The PDK used here is IHP SG13G2 with a modified .lib file: the timing, capacitance and power values were changed, while the .lef, .gds and wire RC files are unchanged. All results below are for the modified .lib, and differ from what the original PDK gives.

--- config.mk ---
export PLATFORM = ihp-sg13g2
export DESIGN_NAME = segment_to_char_decoder_flat
export DESIGN_NICKNAME = d
export VERILOG_FILES = /design/src/rtl/seg_dec_pkg.sv /design/src/rtl/segment_to_char_decoder_if.sv /design/src/rtl/seg_hello_checker.sv /design/src/rtl/segment_to_char_decoder.sv /design/src/flat_wrapper.sv
export SDC_FILE = /design/constraint.sdc
export NUM_CORES = 1
export LEC_CHECK = 0
export ABC_AREA = 1
export ABC_CLOCK_PERIOD_IN_PS = 1910
export BUFFER_PORTS_ARGS = -buffer_cell sg13g2_buf_2
export CAP_MARGIN = 15
export CORE_MARGIN = 35
export CORE_UTILIZATION = 62
export DETAILED_ROUTE_END_ITERATION = 12
export GPL_ROUTABILITY_DRIVEN = 0
export GPL_TIMING_DRIVEN = 0
export LIB_FILES = /design/modified/sg13g2_stdcell_typ_1p20V_25C.lib
export PLACE_DENSITY = 0.83
export SLEW_MARGIN = 40
export SYNTH_ARGS = -nofsm -noshare
export SYNTH_HDL_FRONTEND = slang
export SYNTH_SLANG_ARGS = --single-unit
--- constraint.sdc ---
create_clock -name i_Clk -period 1.91 [get_ports i_Clk]
set_input_delay 0.382 -clock i_Clk [delete_from_list [all_inputs] [get_ports i_Clk]]
set_output_delay 0.382 -clock i_Clk [all_outputs]
set_load 0.01 [all_outputs]
--- src/rtl/seg_dec_pkg.sv ---
// rtl/seg_dec_pkg.sv - segment patterns, ASCII codes, checker states and the pattern decoder
package seg_dec_pkg;

    // Active-high {A,B,C,D,E,F,G}
    localparam logic [6:0] SEG_BLANK = 7'b0000000;
    localparam logic [6:0] SEG_0     = 7'b1111110;
    localparam logic [6:0] SEG_1     = 7'b0110000;
    localparam logic [6:0] SEG_2     = 7'b1101101;
    localparam logic [6:0] SEG_3     = 7'b1111001;
    localparam logic [6:0] SEG_4     = 7'b0110011;
    localparam logic [6:0] SEG_5     = 7'b1011011;
    localparam logic [6:0] SEG_6     = 7'b1011111;
    localparam logic [6:0] SEG_7     = 7'b1110000;
    localparam logic [6:0] SEG_8     = 7'b1111111;
    localparam logic [6:0] SEG_9     = 7'b1111011;
    localparam logic [6:0] SEG_A     = 7'b1110111;
    localparam logic [6:0] SEG_B     = 7'b0011111;
    localparam logic [6:0] SEG_C     = 7'b1001110;
    localparam logic [6:0] SEG_D     = 7'b0111101;
    localparam logic [6:0] SEG_E     = 7'b1001111;
    localparam logic [6:0] SEG_F     = 7'b1000111;
    localparam logic [6:0] SEG_H     = 7'b0110111;
    localparam logic [6:0] SEG_L     = 7'b0001110;

    localparam logic [7:0] ASCII_H       = 8'h48;
    localparam logic [7:0] ASCII_E       = 8'h45;
    localparam logic [7:0] ASCII_L       = 8'h4C;
    localparam logic [7:0] ASCII_O       = 8'h4F;
    localparam logic [7:0] ASCII_ZERO    = 8'h30;
    localparam logic [7:0] ASCII_BLANK   = 8'h00;
    localparam logic [7:0] ASCII_UNKNOWN = 8'h3F;

    localparam int CHK_STATE_W = 3;
    typedef logic [CHK_STATE_W-1:0] chk_state_t;
    localparam chk_state_t EXP_H     = 3'd0;
    localparam chk_state_t EXP_E     = 3'd1;
    localparam chk_state_t EXP_L     = 3'd2;
    localparam chk_state_t EXP_O     = 3'd3;
    localparam chk_state_t EXP_BLANK = 3'd4;

    typedef struct packed {
        logic       known;
        logic [7:0] code;
    } seg_char_t;

    function automatic seg_char_t seg_decode(input logic [6:0] pat, input logic [7:0] zero_char);
        seg_char_t r;
        r.known = 1'b1;
        r.code  = ASCII_UNKNOWN;
        case (pat)
            SEG_BLANK: r.code = ASCII_BLANK;
            SEG_0:     r.code = zero_char;
            SEG_1:     r.code = 8'h31;
            SEG_2:     r.code = 8'h32;
            SEG_3:     r.code = 8'h33;
            SEG_4:     r.code = 8'h34;
            SEG_5:     r.code = 8'h35;
            SEG_6:     r.code = 8'h36;
            SEG_7:     r.code = 8'h37;
            SEG_8:     r.code = 8'h38;
            SEG_9:     r.code = 8'h39;
            SEG_A:     r.code = 8'h41;
            SEG_B:     r.code = 8'h42;
            SEG_C:     r.code = 8'h43;
            SEG_D:     r.code = 8'h44;
            SEG_E:     r.code = ASCII_E;
            SEG_F:     r.code = 8'h46;
            SEG_H:     r.code = ASCII_H;
            SEG_L:     r.code = ASCII_L;
            default:   r.known = 1'b0;
        endcase
        return r;
    endfunction

endpackage

--- src/rtl/segment_to_char_decoder_if.sv ---
// rtl/segment_to_char_decoder_if.sv - segment lines toward the display and recovered-character outputs
interface segment_to_char_decoder_if;
    logic       i_Segment_A;
    logic       i_Segment_B;
    logic       i_Segment_C;
    logic       i_Segment_D;
    logic       i_Segment_E;
    logic       i_Segment_F;
    logic       i_Segment_G;
    logic [7:0] o_Char;
    logic       o_Valid;
    logic       o_Unknown;
    logic       o_Seq_Done;
    logic       o_Seq_Err;

    modport master (
        output i_Segment_A, i_Segment_B, i_Segment_C, i_Segment_D,
               i_Segment_E, i_Segment_F, i_Segment_G,
        input  o_Char, o_Valid, o_Unknown, o_Seq_Done, o_Seq_Err
    );

    modport slave (
        input  i_Segment_A, i_Segment_B, i_Segment_C, i_Segment_D,
               i_Segment_E, i_Segment_F, i_Segment_G,
        output o_Char, o_Valid, o_Unknown, o_Seq_Done, o_Seq_Err
    );
endinterface

--- src/rtl/seg_hello_checker.sv ---
// rtl/seg_hello_checker.sv - HELLO sequence checker on decoded characters, built only with SEG_DEC_HELLO_CHECK_EN
module seg_hello_checker
    import seg_dec_pkg::*;
(
    input  logic       i_Clk,
    input  logic       i_Rst_L,
    input  logic       i_Valid,
    input  logic [7:0] i_Char,
    output logic       o_Seq_Done,
    output logic       o_Seq_Err
);

`ifdef SEG_DEC_HELLO_CHECK_EN
    chk_state_t state;
    chk_state_t state_nxt;
    logic       hit;
    logic       done_nxt;
    logic       err_nxt;

    always_comb begin
        case (state)
            EXP_H:     hit = (i_Char == ASCII_H);
            EXP_E:     hit = (i_Char == ASCII_E);
            EXP_L:     hit = (i_Char == ASCII_L);
            EXP_O:     hit = (i_Char == ASCII_O) || (i_Char == ASCII_ZERO);
            EXP_BLANK: hit = (i_Char == ASCII_BLANK);
            default:   hit = 1'b0;
        endcase
    end

    always_comb begin
        state_nxt = state;
        done_nxt  = 1'b0;
        err_nxt   = 1'b0;
        if (state > EXP_BLANK) begin
            state_nxt = EXP_H;
        end else if (i_Valid) begin
            if (hit) begin
                done_nxt  = (state == EXP_BLANK);
                state_nxt = (state == EXP_BLANK) ? EXP_H : state + chk_state_t'(1);
            end else if (!(state == EXP_H && i_Char == ASCII_BLANK)) begin
                // A stray 'H' already starts the next word
                err_nxt   = 1'b1;
                state_nxt = (i_Char == ASCII_H) ? EXP_E : EXP_H;
            end
        end
    end

    always_ff @(posedge i_Clk or negedge i_Rst_L) begin
        if (!i_Rst_L) begin
            state      <= EXP_H;
            o_Seq_Done <= 1'b0;
            o_Seq_Err  <= 1'b0;
        end else begin
            state      <= state_nxt;
            o_Seq_Done <= done_nxt;
            o_Seq_Err  <= err_nxt;
        end
    end
`else
    logic unused_inputs;
    assign unused_inputs = &{i_Clk, i_Rst_L, i_Valid, i_Char};
    assign o_Seq_Done    = 1'b0;
    assign o_Seq_Err     = 1'b0;
`endif

endmodule

--- src/rtl/segment_to_char_decoder.sv ---
// rtl/segment_to_char_decoder.sv - resync, deglitch and decode the 7-segment bus to ASCII; SEG_DEC_HELLO_CHECK_EN adds the sequence checker
module segment_to_char_decoder
    import seg_dec_pkg::*;
#(
    parameter int         STABLE_CYCLES = 16,
    parameter bit         ACTIVE_LOW    = 1'b1,
    parameter logic [7:0] ZERO_CHAR     = 8'h4F
) (
    input  logic                      i_Clk,
    input  logic                      i_Rst_L,
    segment_to_char_decoder_if.slave  bus
);

    localparam int             CNT_W     = (STABLE_CYCLES > 1) ? $clog2(STABLE_CYCLES) : 1;
    localparam logic [CNT_W-1:0] CNT_MAX = CNT_W'(STABLE_CYCLES - 1);
    localparam logic [6:0]     IDLE_PINS = ACTIVE_LOW ? 7'h7F : 7'h00;

    logic [6:0]       pins;
    logic [6:0]       sync1;
    logic [6:0]       sync2;
    logic [6:0]       pattern;
    logic [6:0]       candidate;
    logic [6:0]       committed;
    logic [CNT_W-1:0] count;
    logic             commit;
    seg_char_t        dec;
    logic [7:0]       char_q;
    logic             valid_q;
    logic             unknown_q;
    logic             seq_done;
    logic             seq_err;

    assign pins = {bus.i_Segment_A, bus.i_Segment_B, bus.i_Segment_C, bus.i_Segment_D,
                   bus.i_Segment_E, bus.i_Segment_F, bus.i_Segment_G};

    // Resets to the idle pin level so a blank display looks unchanged across reset
    always_ff @(posedge i_Clk or negedge i_Rst_L) begin
        if (!i_Rst_L) begin
            sync1 <= IDLE_PINS;
            sync2 <= IDLE_PINS;
        end else begin
            sync1 <= pins;
            sync2 <= sync1;
        end
    end

    assign pattern = ACTIVE_LOW ? ~sync2 : sync2;

    always_ff @(posedge i_Clk or negedge i_Rst_L) begin
        if (!i_Rst_L) begin
            candidate <= 7'b0;
            count     <= '0;
        end else if (pattern != candidate) begin
            candidate <= pattern;
            count     <= '0;
        end else if (count != CNT_MAX) begin
            count     <= count + CNT_W'(1);
        end
    end

    assign commit = (count == CNT_MAX) && (candidate != committed);
    assign dec    = seg_decode(candidate, ZERO_CHAR);

    always_ff @(posedge i_Clk or negedge i_Rst_L) begin
        if (!i_Rst_L) begin
            committed <= 7'b0;
            char_q    <= 8'h00;
            valid_q   <= 1'b0;
            unknown_q <= 1'b0;
        end else begin
            valid_q <= commit;
            if (commit) begin
                committed <= candidate;
                char_q    <= dec.code;
                unknown_q <= ~dec.known;
            end
        end
    end

    seg_hello_checker u_checker (
        .i_Clk      (i_Clk),
        .i_Rst_L    (i_Rst_L),
        .i_Valid    (valid_q),
        .i_Char     (char_q),
        .o_Seq_Done (seq_done),
        .o_Seq_Err  (seq_err)
    );

    assign bus.o_Char     = char_q;
    assign bus.o_Valid    = valid_q;
    assign bus.o_Unknown  = unknown_q;
    assign bus.o_Seq_Done = seq_done;
    assign bus.o_Seq_Err  = seq_err;

endmodule

--- src/flat_wrapper.sv ---
// flat-port wrapper written by rule: the top's interface ports become plain ports
module segment_to_char_decoder_flat import seg_dec_pkg::*;
#(
    parameter int         STABLE_CYCLES = 16,
    parameter bit         ACTIVE_LOW    = 1'b1,
    parameter logic [7:0] ZERO_CHAR     = 8'h4F
)
  (i_Clk, i_Rst_L, bus_i_Segment_A, bus_i_Segment_B, bus_i_Segment_C, bus_i_Segment_D, bus_i_Segment_E, bus_i_Segment_F, bus_i_Segment_G, bus_o_Char, bus_o_Valid, bus_o_Unknown, bus_o_Seq_Done, bus_o_Seq_Err);
  segment_to_char_decoder_if bus_i ();
  input  logic i_Clk;
  input  logic i_Rst_L;
  input wire logic [$bits(bus_i.i_Segment_A)-1:0] bus_i_Segment_A;
  input wire logic [$bits(bus_i.i_Segment_B)-1:0] bus_i_Segment_B;
  input wire logic [$bits(bus_i.i_Segment_C)-1:0] bus_i_Segment_C;
  input wire logic [$bits(bus_i.i_Segment_D)-1:0] bus_i_Segment_D;
  input wire logic [$bits(bus_i.i_Segment_E)-1:0] bus_i_Segment_E;
  input wire logic [$bits(bus_i.i_Segment_F)-1:0] bus_i_Segment_F;
  input wire logic [$bits(bus_i.i_Segment_G)-1:0] bus_i_Segment_G;
  output wire logic [$bits(bus_i.o_Char)-1:0] bus_o_Char;
  output wire logic [$bits(bus_i.o_Valid)-1:0] bus_o_Valid;
  output wire logic [$bits(bus_i.o_Unknown)-1:0] bus_o_Unknown;
  output wire logic [$bits(bus_i.o_Seq_Done)-1:0] bus_o_Seq_Done;
  output wire logic [$bits(bus_i.o_Seq_Err)-1:0] bus_o_Seq_Err;
  assign bus_i.i_Segment_A = bus_i_Segment_A;
  assign bus_i.i_Segment_B = bus_i_Segment_B;
  assign bus_i.i_Segment_C = bus_i_Segment_C;
  assign bus_i.i_Segment_D = bus_i_Segment_D;
  assign bus_i.i_Segment_E = bus_i_Segment_E;
  assign bus_i.i_Segment_F = bus_i_Segment_F;
  assign bus_i.i_Segment_G = bus_i_Segment_G;
  assign bus_o_Char = bus_i.o_Char;
  assign bus_o_Valid = bus_i.o_Valid;
  assign bus_o_Unknown = bus_i.o_Unknown;
  assign bus_o_Seq_Done = bus_i.o_Seq_Done;
  assign bus_o_Seq_Err = bus_i.o_Seq_Err;
  segment_to_char_decoder #(.STABLE_CYCLES(STABLE_CYCLES), .ACTIVE_LOW(ACTIVE_LOW), .ZERO_CHAR(ZERO_CHAR)) u_core (.i_Clk(i_Clk), .i_Rst_L(i_Rst_L), .bus(bus_i));
endmodule
--- ihp-sg13g2_excerpts/config.mk ---
# From ihp-sg13g2/config.mk (excerpt)
# The design's config.mk overrides what is set with ?=.
export DONT_USE_CELLS += \
sg13g2_lgcp_1 \
sg13g2_sighold \
sg13g2_slgcp_1 \
sg13g2_dfrbp_2
export MIN_ROUTING_LAYER    ?= Metal2
export MAX_ROUTING_LAYER    ?= Metal5
--- ihp-sg13g2_excerpts/tech.lef ---
# From ihp-sg13g2/lef/sg13g2_tech.lef (excerpt)
LAYER Metal1
  TYPE ROUTING ;
  DIRECTION HORIZONTAL ;
  PITCH 0.42 ;
  WIDTH 0.16 ;
END Metal1
LAYER Metal2
  TYPE ROUTING ;
  DIRECTION VERTICAL ;
  PITCH 0.48 ;
  WIDTH 0.20 ;
END Metal2
LAYER Metal3
  TYPE ROUTING ;
  DIRECTION HORIZONTAL ;
  PITCH 0.42 ;
  WIDTH 0.20 ;
END Metal3
LAYER Metal4
  TYPE ROUTING ;
  DIRECTION VERTICAL ;
  PITCH 0.48 ;
  WIDTH 0.20 ;
END Metal4
LAYER Metal5
  TYPE ROUTING ;
  DIRECTION HORIZONTAL ;
  PITCH 0.42 ;
  WIDTH 0.20 ;
END Metal5
# From ihp-sg13g2/lef/sg13g2_stdcell.lef (excerpt)
SITE CoreSite
  CLASS CORE ;
  SIZE 0.48 BY 3.78 ;
END CoreSite
--- ihp-sg13g2_excerpts/setRC.tcl ---
# From ihp-sg13g2/setRC.tcl (excerpt)
# kohm/um and pF/um, for estimates until the routed wires are extracted.
set_layer_rc -layer Metal2 -resistance 2.53519E-03 -capacitance 1.69121E-04
set_layer_rc -layer Metal3 -resistance 1.54329E-03 -capacitance 1.82832E-04
set_layer_rc -layer Metal4 -resistance 6.31424E-04 -capacitance 1.66454E-04
set_layer_rc -layer Metal5 -resistance 6.84051E-04 -capacitance 8.57431E-05
set_wire_rc -signal -resistance 2.07259E-03 -capacitance 1.73072E-04
set_wire_rc -clock -resistance 2.48603E-03 -capacitance 1.44812E-04
--- ihp-sg13g2_excerpts/modified/cells.lib ---
/* modified .lib (not the original values) */
/* Excerpt of the modified library that the flow read. Cells: for some kinds of gate, the type with
   the most total area after synthesis. Some cells of the worst setup path after synthesis are
   included. Delay tables are given for some arcs of that path, cut to the rows and columns near its
   slews and loads. The other tables are samples, cut to their first index points. Other cells,
   attributes and tables are omitted. */
/* /design/modified/sg13g2_stdcell_typ_1p20V_25C.lib (modified) */
library (sg13g2_stdcell_typ_1p20V_25C) {
  delay_model : table_lookup;
  capacitive_load_unit (1,pf);
  leakage_power_unit : "1pW";
  time_unit : "1ns";
  voltage_unit : "1V";
  nom_voltage : 1.2;
  power_lut_template (POWER_7x7ds1) {
    variable_1 : input_transition_time;
    variable_2 : total_output_net_capacitance;
  }
  lu_table_template (TIMING_DELAY_7x7ds1) {
    variable_1 : input_net_transition;
    variable_2 : total_output_net_capacitance;
  }
  power_lut_template (passive_POWER_7x1ds1) {
    variable_1 : input_transition_time;
  }
  cell (sg13g2_a21oi_1) {
    area : 9.072;
    cell_leakage_power : 283.903;
    pin (Y) {
      direction : "output";
      function : "!((A1*A2)+B1)";
      timing () {
        related_pin : "A1";
        timing_sense : negative_unate;
        timing_type : combinational;
        cell_rise (TIMING_DELAY_7x7ds1) {
          index_1 ("0.0186, 0.0966, 0.174");
          index_2 ("0.001, 0.0234");
          values ( \
            "0.0562922, 0.214444", \
            "0.0871774, 0.253394", \
            "0.104084, 0.286142" \
          );
        }
      }
    }
    pin (A1) {
      direction : "input";
      capacitance : 0.00331531;
    }
    pin (A2) {
      direction : "input";
      capacitance : 0.00335444;
    }
    pin (B1) {
      direction : "input";
      capacitance : 0.00316612;
    }
  }
  cell (sg13g2_and2_1) {
    area : 9.072;
    cell_leakage_power : 328.888;
    pin (X) {
      direction : "output";
      function : "(A*B)";
    }
    pin (A) {
      direction : "input";
      capacitance : 0.00373756;
    }
    pin (B) {
      direction : "input";
      capacitance : 0.0037281;
    }
  }
  cell (sg13g2_and3_1) {
    area : 12.7008;
    pin (X) {
      direction : "output";
      function : "(A*B*C)";
      timing () {
        related_pin : "B";
        timing_sense : positive_unate;
        timing_type : combinational;
        cell_fall (TIMING_DELAY_7x7ds1) {
          index_1 ("0.0186, 0.0966, 0.174");
          index_2 ("0.001, 0.0234, 0.039");
          values ( \
            "0.0492433, 0.092475, 0.118916", \
            "0.0768735, 0.120891, 0.147355", \
            "0.0950722, 0.140369, 0.166876" \
          );
        }
      }
    }
    pin (A) {
      direction : "input";
      capacitance : 0.00372751;
    }
    pin (B) {
      direction : "input";
      capacitance : 0.00369618;
    }
    pin (C) {
      direction : "input";
      capacitance : 0.00370805;
    }
  }
  cell (sg13g2_buf_1) {
    area : 7.2576;
    cell_leakage_power : 141.206;
    pin (X) {
      direction : "output";
      function : "A";
    }
    pin (A) {
      direction : "input";
      capacitance : 0.00235393;
    }
  }
  cell (sg13g2_buf_2) {
    area : 9.072;
    pin (X) {
      direction : "output";
      function : "A";
      timing () {
        related_pin : "A";
        timing_sense : positive_unate;
        timing_type : combinational;
        cell_fall (TIMING_DELAY_7x7ds1) {
          index_1 ("0.0186, 0.0966, 0.174");
          index_2 ("0.001, 0.0468");
          values ( \
            "0.0445648, 0.0894746", \
            "0.07105, 0.116909", \
            "0.0884629, 0.135712" \
          );
        }
      }
    }
    pin (A) {
      direction : "input";
      capacitance : 0.00272403;
    }
  }
  cell (sg13g2_dfrbpq_1) {
    area : 48.9888;
    cell_leakage_power : 750.459;
    pin (Q) {
      direction : "output";
      function : "IQ";
      timing () {
        related_pin : "CLK";
        timing_sense : non_unate;
        timing_type : rising_edge;
        cell_rise (TIMING_DELAY_7x7ds1) {
          index_1 ("0.0186, 0.0966");
          index_2 ("0.0234, 0.039");
          values ( \
            "0.259221, 0.3099", \
            "0.303851, 0.354667" \
          );
        }
      }
    }
    pin (CLK) {
      direction : "input";
      capacitance : 0.00401604;
      internal_power () {
        rise_power (passive_POWER_7x1ds1) {
          index_1 ("0.0186, 0.0966, 0.174");
          values ( \
            "0.0108259, 0.0104473, 0.0104732" \
          );
        }
      }
    }
    pin (D) {
      direction : "input";
      capacitance : 0.00205845;
    }
    pin (RESET_B) {
      direction : "input";
      capacitance : 0.00737566;
    }
    ff (IQ,IQN) {
      clear : "RESET_B'";
      clocked_on : "CLK";
      next_state : "D";
    }
  }
  cell (sg13g2_inv_1) {
    area : 5.4432;
    cell_leakage_power : 107.735;
    pin (Y) {
      direction : "output";
      function : "!(A)";
      timing () {
        related_pin : "A";
        timing_sense : negative_unate;
        timing_type : combinational;
        cell_fall (TIMING_DELAY_7x7ds1) {
          index_1 ("0.0966, 0.174, 0.3294");
          index_2 ("0.001, 0.0234, 0.039");
          values ( \
            "0.0357158, 0.106065, 0.139934", \
            "0.0453661, 0.136706, 0.176555", \
            "0.0575713, 0.182556, 0.233962" \
          );
        }
      }
    }
    pin (A) {
      direction : "input";
      capacitance : 0.00378503;
    }
  }
  cell (sg13g2_mux2_1) {
    area : 18.144;
    cell_leakage_power : 293.143;
    pin (X) {
      direction : "output";
      function : "(!S*A0)+(S*A1)";
      timing () {
        related_pin : "A0";
        timing_sense : positive_unate;
        timing_type : combinational;
        cell_rise (TIMING_DELAY_7x7ds1) {
          index_1 ("0.0186, 0.0966");
          index_2 ("0.001, 0.0234, 0.039");
          values ( \
            "0.0777625, 0.147273, 0.190965", \
            "0.112718, 0.182556, 0.226343" \
          );
        }
      }
    }
    pin (A0) {
      direction : "input";
      capacitance : 0.00311422;
    }
    pin (A1) {
      direction : "input";
      capacitance : 0.00323076;
    }
    pin (S) {
      direction : "input";
      capacitance : 0.00565635;
    }
  }
  cell (sg13g2_nand2_1) {
    area : 7.2576;
    cell_leakage_power : 203.926;
    pin (Y) {
      direction : "output";
      function : "!(A*B)";
      internal_power () {
        related_pin : "B";
        rise_power (POWER_7x7ds1) {
          index_1 ("0.0186, 0.0966");
          index_2 ("0.001, 0.0234");
          values ( \
            "0.00161125, 0.00173311", \
            "0.00148524, 0.00162067" \
          );
        }
      }
    }
    pin (A) {
      direction : "input";
      capacitance : 0.00317452;
    }
    pin (B) {
      direction : "input";
      capacitance : 0.00327593;
    }
  }
  cell (sg13g2_nand3_1) {
    area : 9.072;
    pin (Y) {
      direction : "output";
      function : "!(A*B*C)";
      timing () {
        related_pin : "A";
        timing_sense : negative_unate;
        timing_type : combinational;
        cell_fall (TIMING_DELAY_7x7ds1) {
          index_1 ("0.0186, 0.0966");
          index_2 ("0.001, 0.0234, 0.039");
          values ( \
            "0.0421724, 0.173033, 0.262374", \
            "0.0666438, 0.208398, 0.298247" \
          );
        }
      }
    }
    pin (A) {
      direction : "input";
      capacitance : 0.00316775;
    }
    pin (B) {
      direction : "input";
      capacitance : 0.00331044;
    }
    pin (C) {
      direction : "input";
      capacitance : 0.00327709;
    }
  }
  cell (sg13g2_nor2_1) {
    area : 7.2576;
    cell_leakage_power : 118.581;
    pin (Y) {
      direction : "output";
      function : "!(A+B)";
    }
    pin (A) {
      direction : "input";
      capacitance : 0.00307109;
    }
    pin (B) {
      direction : "input";
      capacitance : 0.00294825;
    }
  }
  cell (sg13g2_nor2b_1) {
    area : 9.072;
    pin (Y) {
      direction : "output";
      function : "!(A+!B_N)";
      timing () {
        related_pin : "A";
        timing_sense : negative_unate;
        timing_type : combinational;
        cell_rise (TIMING_DELAY_7x7ds1) {
          index_1 ("0.0186, 0.0966");
          index_2 ("0.001, 0.0234");
          values ( \
            "0.0423864, 0.201706", \
            "0.0699049, 0.244032" \
          );
        }
      }
    }
    pin (A) {
      direction : "input";
      capacitance : 0.00295271;
    }
    pin (B_N) {
      direction : "input";
      capacitance : 0.00228859;
    }
  }
  cell (sg13g2_o21ai_1) {
    area : 9.072;
    cell_leakage_power : 165.898;
    pin (Y) {
      direction : "output";
      function : "!((A1+A2)*B1)";
      timing () {
        related_pin : "A2";
        timing_sense : negative_unate;
        timing_type : combinational;
        cell_rise (TIMING_DELAY_7x7ds1) {
          index_1 ("0.0186, 0.0966, 0.174");
          index_2 ("0.001, 0.0234");
          values ( \
            "0.0374296, 0.138473", \
            "0.0562543, 0.161275", \
            "0.0694669, 0.183549" \
          );
        }
      }
      internal_power () {
        related_pin : "B1";
        rise_power (POWER_7x7ds1) {
          index_1 ("0.0186, 0.0966, 0.174");
          index_2 ("0.001, 0.0234");
          values ( \
            "0.00112199, 0.00146223", \
            "0.00102038, 0.00130586", \
            "0.00111862, 0.00121003" \
          );
        }
      }
    }
    pin (A1) {
      direction : "input";
      capacitance : 0.00498989;
    }
    pin (A2) {
      direction : "input";
      capacitance : 0.00494409;
    }
    pin (B1) {
      direction : "input";
      capacitance : 0.00475025;
    }
  }
  cell (sg13g2_or2_1) {
    area : 9.072;
    cell_leakage_power : 216.003;
    pin (X) {
      direction : "output";
      function : "(A+B)";
      timing () {
        related_pin : "B";
        timing_sense : positive_unate;
        timing_type : combinational;
        cell_fall (TIMING_DELAY_7x7ds1) {
          index_1 ("0.0186, 0.0966");
          index_2 ("0.001, 0.0234");
          values ( \
            "0.089457, 0.156827", \
            "0.122696, 0.190966" \
          );
        }
      }
    }
    pin (A) {
      direction : "input";
      capacitance : 0.00316;
    }
    pin (B) {
      direction : "input";
      capacitance : 0.00294031;
    }
  }
  cell (sg13g2_tielo) {
    area : 7.2576;
    cell_leakage_power : 76.3594;
    pin (L_LO) {
      direction : "output";
      function : "0";
    }
  }
  cell (sg13g2_xnor2_1) {
    area : 14.5152;
    cell_leakage_power : 231.773;
    pin (Y) {
      direction : "output";
      function : "!(A^B)";
      timing () {
        related_pin : "A";
        timing_sense : non_unate;
        timing_type : combinational;
        cell_rise (TIMING_DELAY_7x7ds1) {
          index_1 ("0.0186, 0.0966");
          index_2 ("0.001, 0.0234");
          values ( \
            "0.0397092, 0.136083", \
            "0.0598146, 0.159566" \
          );
        }
      }
    }
    pin (A) {
      direction : "input";
      capacitance : 0.00579044;
    }
    pin (B) {
      direction : "input";
      capacitance : 0.00524096;
    }
  }
}
Results with the modified .lib:
# Use of the excerpt's cells after synthesis
# cell count area_um2
set synth_cells_by_type {}
lappend synth_cells_by_type {dfrbpq_1 40 1959.6}
lappend synth_cells_by_type {nand2_1 40 290.3}
lappend synth_cells_by_type {o21ai_1 20 181.4}
lappend synth_cells_by_type {xnor2_1 11 159.7}
lappend synth_cells_by_type {nor2_1 16 116.1}
lappend synth_cells_by_type {inv_1 18 98.0}
lappend synth_cells_by_type {buf_1 11 79.8}
lappend synth_cells_by_type {nand3_1 7 63.5}
lappend synth_cells_by_type {and2_1 6 54.4}
lappend synth_cells_by_type {and3_1 3 38.1}
lappend synth_cells_by_type {a21oi_1 3 27.2}
lappend synth_cells_by_type {buf_2 3 27.2}
lappend synth_cells_by_type {nor2b_1 3 27.2}
lappend synth_cells_by_type {mux2_1 1 18.1}
lappend synth_cells_by_type {or2_1 1 9.1}
lappend synth_cells_by_type {tielo 1 7.3}
lappend synth_cells_by_type {{other types (11)} 26 308.4}
lappend synth_cells_by_type {total 210 3465.5}

# Cell delays on the worst setup path before layout
# Ideal clock, no wire load.
dict set report synth_path_start {
  path_type {reg2reg}
  launch_clk_at_ns 0.0000
}
# cell pins edge_in_out input_transition_ns output_load_pF cell_delay_ns t_out_ns
set synth_arcs {}
lappend synth_arcs {dfrbpq_1 {CLK -> Q} {rise -> rise} 0.0000 0.0294 0.2680 0.2680}
lappend synth_arcs {inv_1 {A -> Y} {rise -> fall} 0.1488 0.0176 0.1049 0.3729}
lappend synth_arcs {and3_1 {B -> X} {fall -> fall} 0.0758 0.0069 0.0810 0.4539}
lappend synth_arcs {inv_1 {A -> Y} {fall -> rise} 0.0256 0.0156 0.0590 0.5129}
lappend synth_arcs {o21ai_1 {A1 -> Y} {rise -> fall} 0.0640 0.0058 0.0532 0.5661}
lappend synth_arcs {nor2b_1 {A -> Y} {fall -> rise} 0.0368 0.0070 0.0920 0.6581}
lappend synth_arcs {nand3_1 {A -> Y} {rise -> fall} 0.0941 0.0027 0.0765 0.7346}
lappend synth_arcs {buf_2 {A -> X} {fall -> fall} 0.0579 0.0250 0.0817 0.8162}
lappend synth_arcs {or2_1 {B -> X} {fall -> fall} 0.0374 0.0047 0.1085 0.9248}
lappend synth_arcs {o21ai_1 {A2 -> Y} {fall -> rise} 0.0347 0.0020 0.0461 0.9709}
dict set report synth_path_end {
  t_arrival_ns 0.9709
  t_required_ns 1.7676
  setup_slack_ns 0.7967
}

Results with the modified .lib:
==> flow_metrics.py <==
metrics = {
    "clocking": {
        "cts_buffers": 9,
        "clk_latency_ps": 160,
        "path_clk_slew_ps": 30,
        "cts.htree.levels": 3,
        "cts_hold_buf": 0,
        "post-cts-setup-buffers": 0,
        "clock_path_buffers": 2,
        "cts_tree": "done",
        "cts-resized-gates": 0,
        "clock-sinks": 40,
        "cts_root_buf": "buf_4",
    },
    "sta": {
        "final_hold_viol_count": 0,
        "report.final.slew_viol_count": 0,
        "rsz0062_at_grt": "no",
        "max_freq_ghz": 0.692,
        "fin_skew_ps": 2.96,
        "setup_viol_count_final": 0,
        "fin_ws_ps": 464,
        "finalCritPeriodShare_pct": 75.7,
        "holdWs_ps": 227,
        "drv_fanout": 0,
        "final.min_clock_period_ps": 1450,
        "max_slew_margin_pct": 90.2,
        "finalSetupTns_ps": 0,
        "worst_slew_pin_slew_ps": 246,
    },
    "grt": {
        "antenna_found_initial": 0,
        "metal3_usage_pct": 6.10,
        "metal4_usage_pct": 0,
        "overflow": 0,
        "grt_pass1_vias": 1425,
        "grt.total_usage_pct": 3.55,
        "gr-usage-metal2_pct": 8.32,
        "grt_pass1_wl_um": 8500,
        "globalRoute.busiestLayer": "Metal2",
        "grt_max_degree": 9,
    },
    "yosys": {
        "syn-cell-area_mm2": 0.00347,
        "ys_types": 27,
        "muxShareOfSynthArea_pct": 0.524,
        "synth_area_leaders": "dfrbpq_1, nand2_1, o21ai_1",
        "synth_top_area_share_pct": 56.5,
        "synth_comb_area_leader": "simple AND/OR/NAND/NOR gates",
        "yosysWarnings": 1,
        "yosys.area.top_type": "dfrbpq_1",
        "synth-xor-area-share_pct": 6.28,
        "synth_compound_area_share_pct": 6.33,
        "synth_sequential_area_ratio_pct": 56.5,
        "synth-simple-area-share_pct": 22.0,
        "avgSynthCellArea_um2": 16.5,
        "netlist_instances": 210,
        "synth_seq_cells": 40,
    },
    "die": {
        "die_w_um": 145,
        "coreArea_mm2": 0.00534,
        "taps": 0,
        "die_h_um": 145,
        "num_rows": 19,
        "die_area_mm2": 0.0210,
        "io-pin-count": 21,
        "initial_core_util_pct": 64.9,
    },
    "setup_path": {
        "r2r_start": "u_core.candidate[6]",
        "path_class": "flop to flop",
        "startpoint_type": "flop",
        "critPathBufInv": 4,
        "crit_path_frequent_cell": "buf_1",
        "cp_max_fo": 8,
        "crit_chain": "buf_4 -> buf_1 -> xnor2_1 -> nand4_1 -> o21ai_1 -> buf_2 -> buf_1 -> a22oi_1",
        "critPathTopFamily": "buffers and inverters",
        "critPathCaptureType": "flop",
        "required_ps": 1920,
        "setup.worst_path.start": "u_core.candidate[6]",
        "cpMaxStageDelayCell": "dfrbpq_1",
        "arrival_ps": 1450,
        "critPathMaxStageDelay_ps": 240,
    },
    "layout": {
        "fin_nets": 260,
        "postLayoutCoreUtil_pct": 72.0,
        "fin_cells": 249,
        "diodes": 0,
        "layout_common_cells": "nand2_1, dfrbpq_1, buf_1, o21ai_1, buf_2",
        "nFillCells": 239,
        "area.growth.synth_to_final_pct": 10.9,
        "drive_above_1_share_pct": 16.1,
        "finalInstanceArea_mm2": 0.00384,
    },
    "outcome": {
        "status": "finished clean",
    },
    "routing": {
        "routed_wl_um": 5270,
        "route.metal4.wl_um": 151,
        "num_vias": 1405,
        "vias_per_cell": 5.64,
        "drtIter0Drc": 43,
        "wl_metal2_um": 2640,
        "drc": 0,
        "route.detailed.wl_per_inst_um": 21.1,
        "dr.pass1.iters": 4,
        "metal3_length_um": 2480,
        "ant_nets": 0,
    },
    "hold_path": {
        "hold_start": "u_core.sync1[6]",
        "hold_path.class": "flop to flop",
    },
    "placement": {
        "dpl_cell_area_mm2": 0.00371,
        "place_inst": 240,
        "portBuffers": 17,
        "dp_hpwl_um": 4120,
        "pre_cts_slack_ps": 491,
    },
    "flow_run": {
        "max-cap-violations": 0,
    },
    "power_and_ir_drop": {
        "ir_worst_vdd_uv": 4360,
        "finalPower_mw": 1.52,
        "p_per_area_mw_per_mm2": 395,
        "p_leak_nw": 165,
    },
}
cells by family after synthesis:
| family | count (synthesis) |
|---|---|
| compound gates | 24 |
| xor+xnor | 15 |
| buf+inv | 37 |
| flops | 40 |
| mux | 1 |
| other cells | 1 |
| simple gates | 92 |
synth_stat cells:
cell type	instances
nand3_1	7
nand4_1	3
mux2_1	1
buf_1	11
o21ai_1	20
nand2_2	2
inv_1	18
nor3_1	3
xor2_1	4
buf_8	2
tielo	1
nand2b_1	3
and2_1	6
or2_1	1
nor2_2	4
buf_2	3
buf_4	1
a21oi_1	3
xnor2_1	11
a22oi_1	1
dfrbpq_1	40
and3_1	3
nor2b_1	3
inv_2	2
nor4_1	1
nor2_1	16
nand2_1	40
area by class of cell:
type,count,area (um2),area share [%]
multi-input combinational,132,1220,31.7
buffer,17,169,4.39
sequential,40,1960,51.0
inverter,20,112,2.93
timing repair buffer,28,234,6.09
clock buffer,9,131,3.40
tie,3,21.8,0.566
power by group:
| group | switching, mW | internal [mW] |
|---|---|---|
| combinational | 0.0501 | 0.0254 |
| sequential | 0.0104 | 1.12 |
| clock | 0.207 | 0.110 |
flip-flops by register name (all words and copies together), names as in the netlist:
signal and flops:
u_core.bus.o_Unknown 1, u_core.bus.o_Char 6, u_core.candidate 7, u_core.sync1 7, u_core.committed 7, u_core.sync2 7, u_core.bus.o_Valid 1, u_core.count 4
per-layer routing:
| metal | vias up | part of all wire [%] |
|---|---|---|
| Metal4 | 0 | 2.9 |
| Metal2 | 617 | 50 |
| Metal3 | 28 | 47 |
| Metal1 | 760 | - |
| Metal5 | - | 0 |
path summary, 6_finish.rpt:
kind,end,slack [ps],depth (start not counted)
min in group asynchronous,u_core.count[3],480,2
min,u_core.sync2[6],230,0
max in group asynchronous,u_core.sync1[6],1070,3
max reg2reg,u_core.bus.o_Char[5],460,8
min reg2reg,u_core.sync2[6],230,0
max,u_core.bus.o_Char[5],460,8
worst reg2reg max path, stage delays in order (launching register included):
cell and delay (ps):
dfrbpq_1 240, buf_4 80, buf_1 120, xnor2_1 100
nand4_1 160, o21ai_1 210, buf_2 110, buf_1 140
a22oi_1 130
Power figures use the tool's default switching activity.
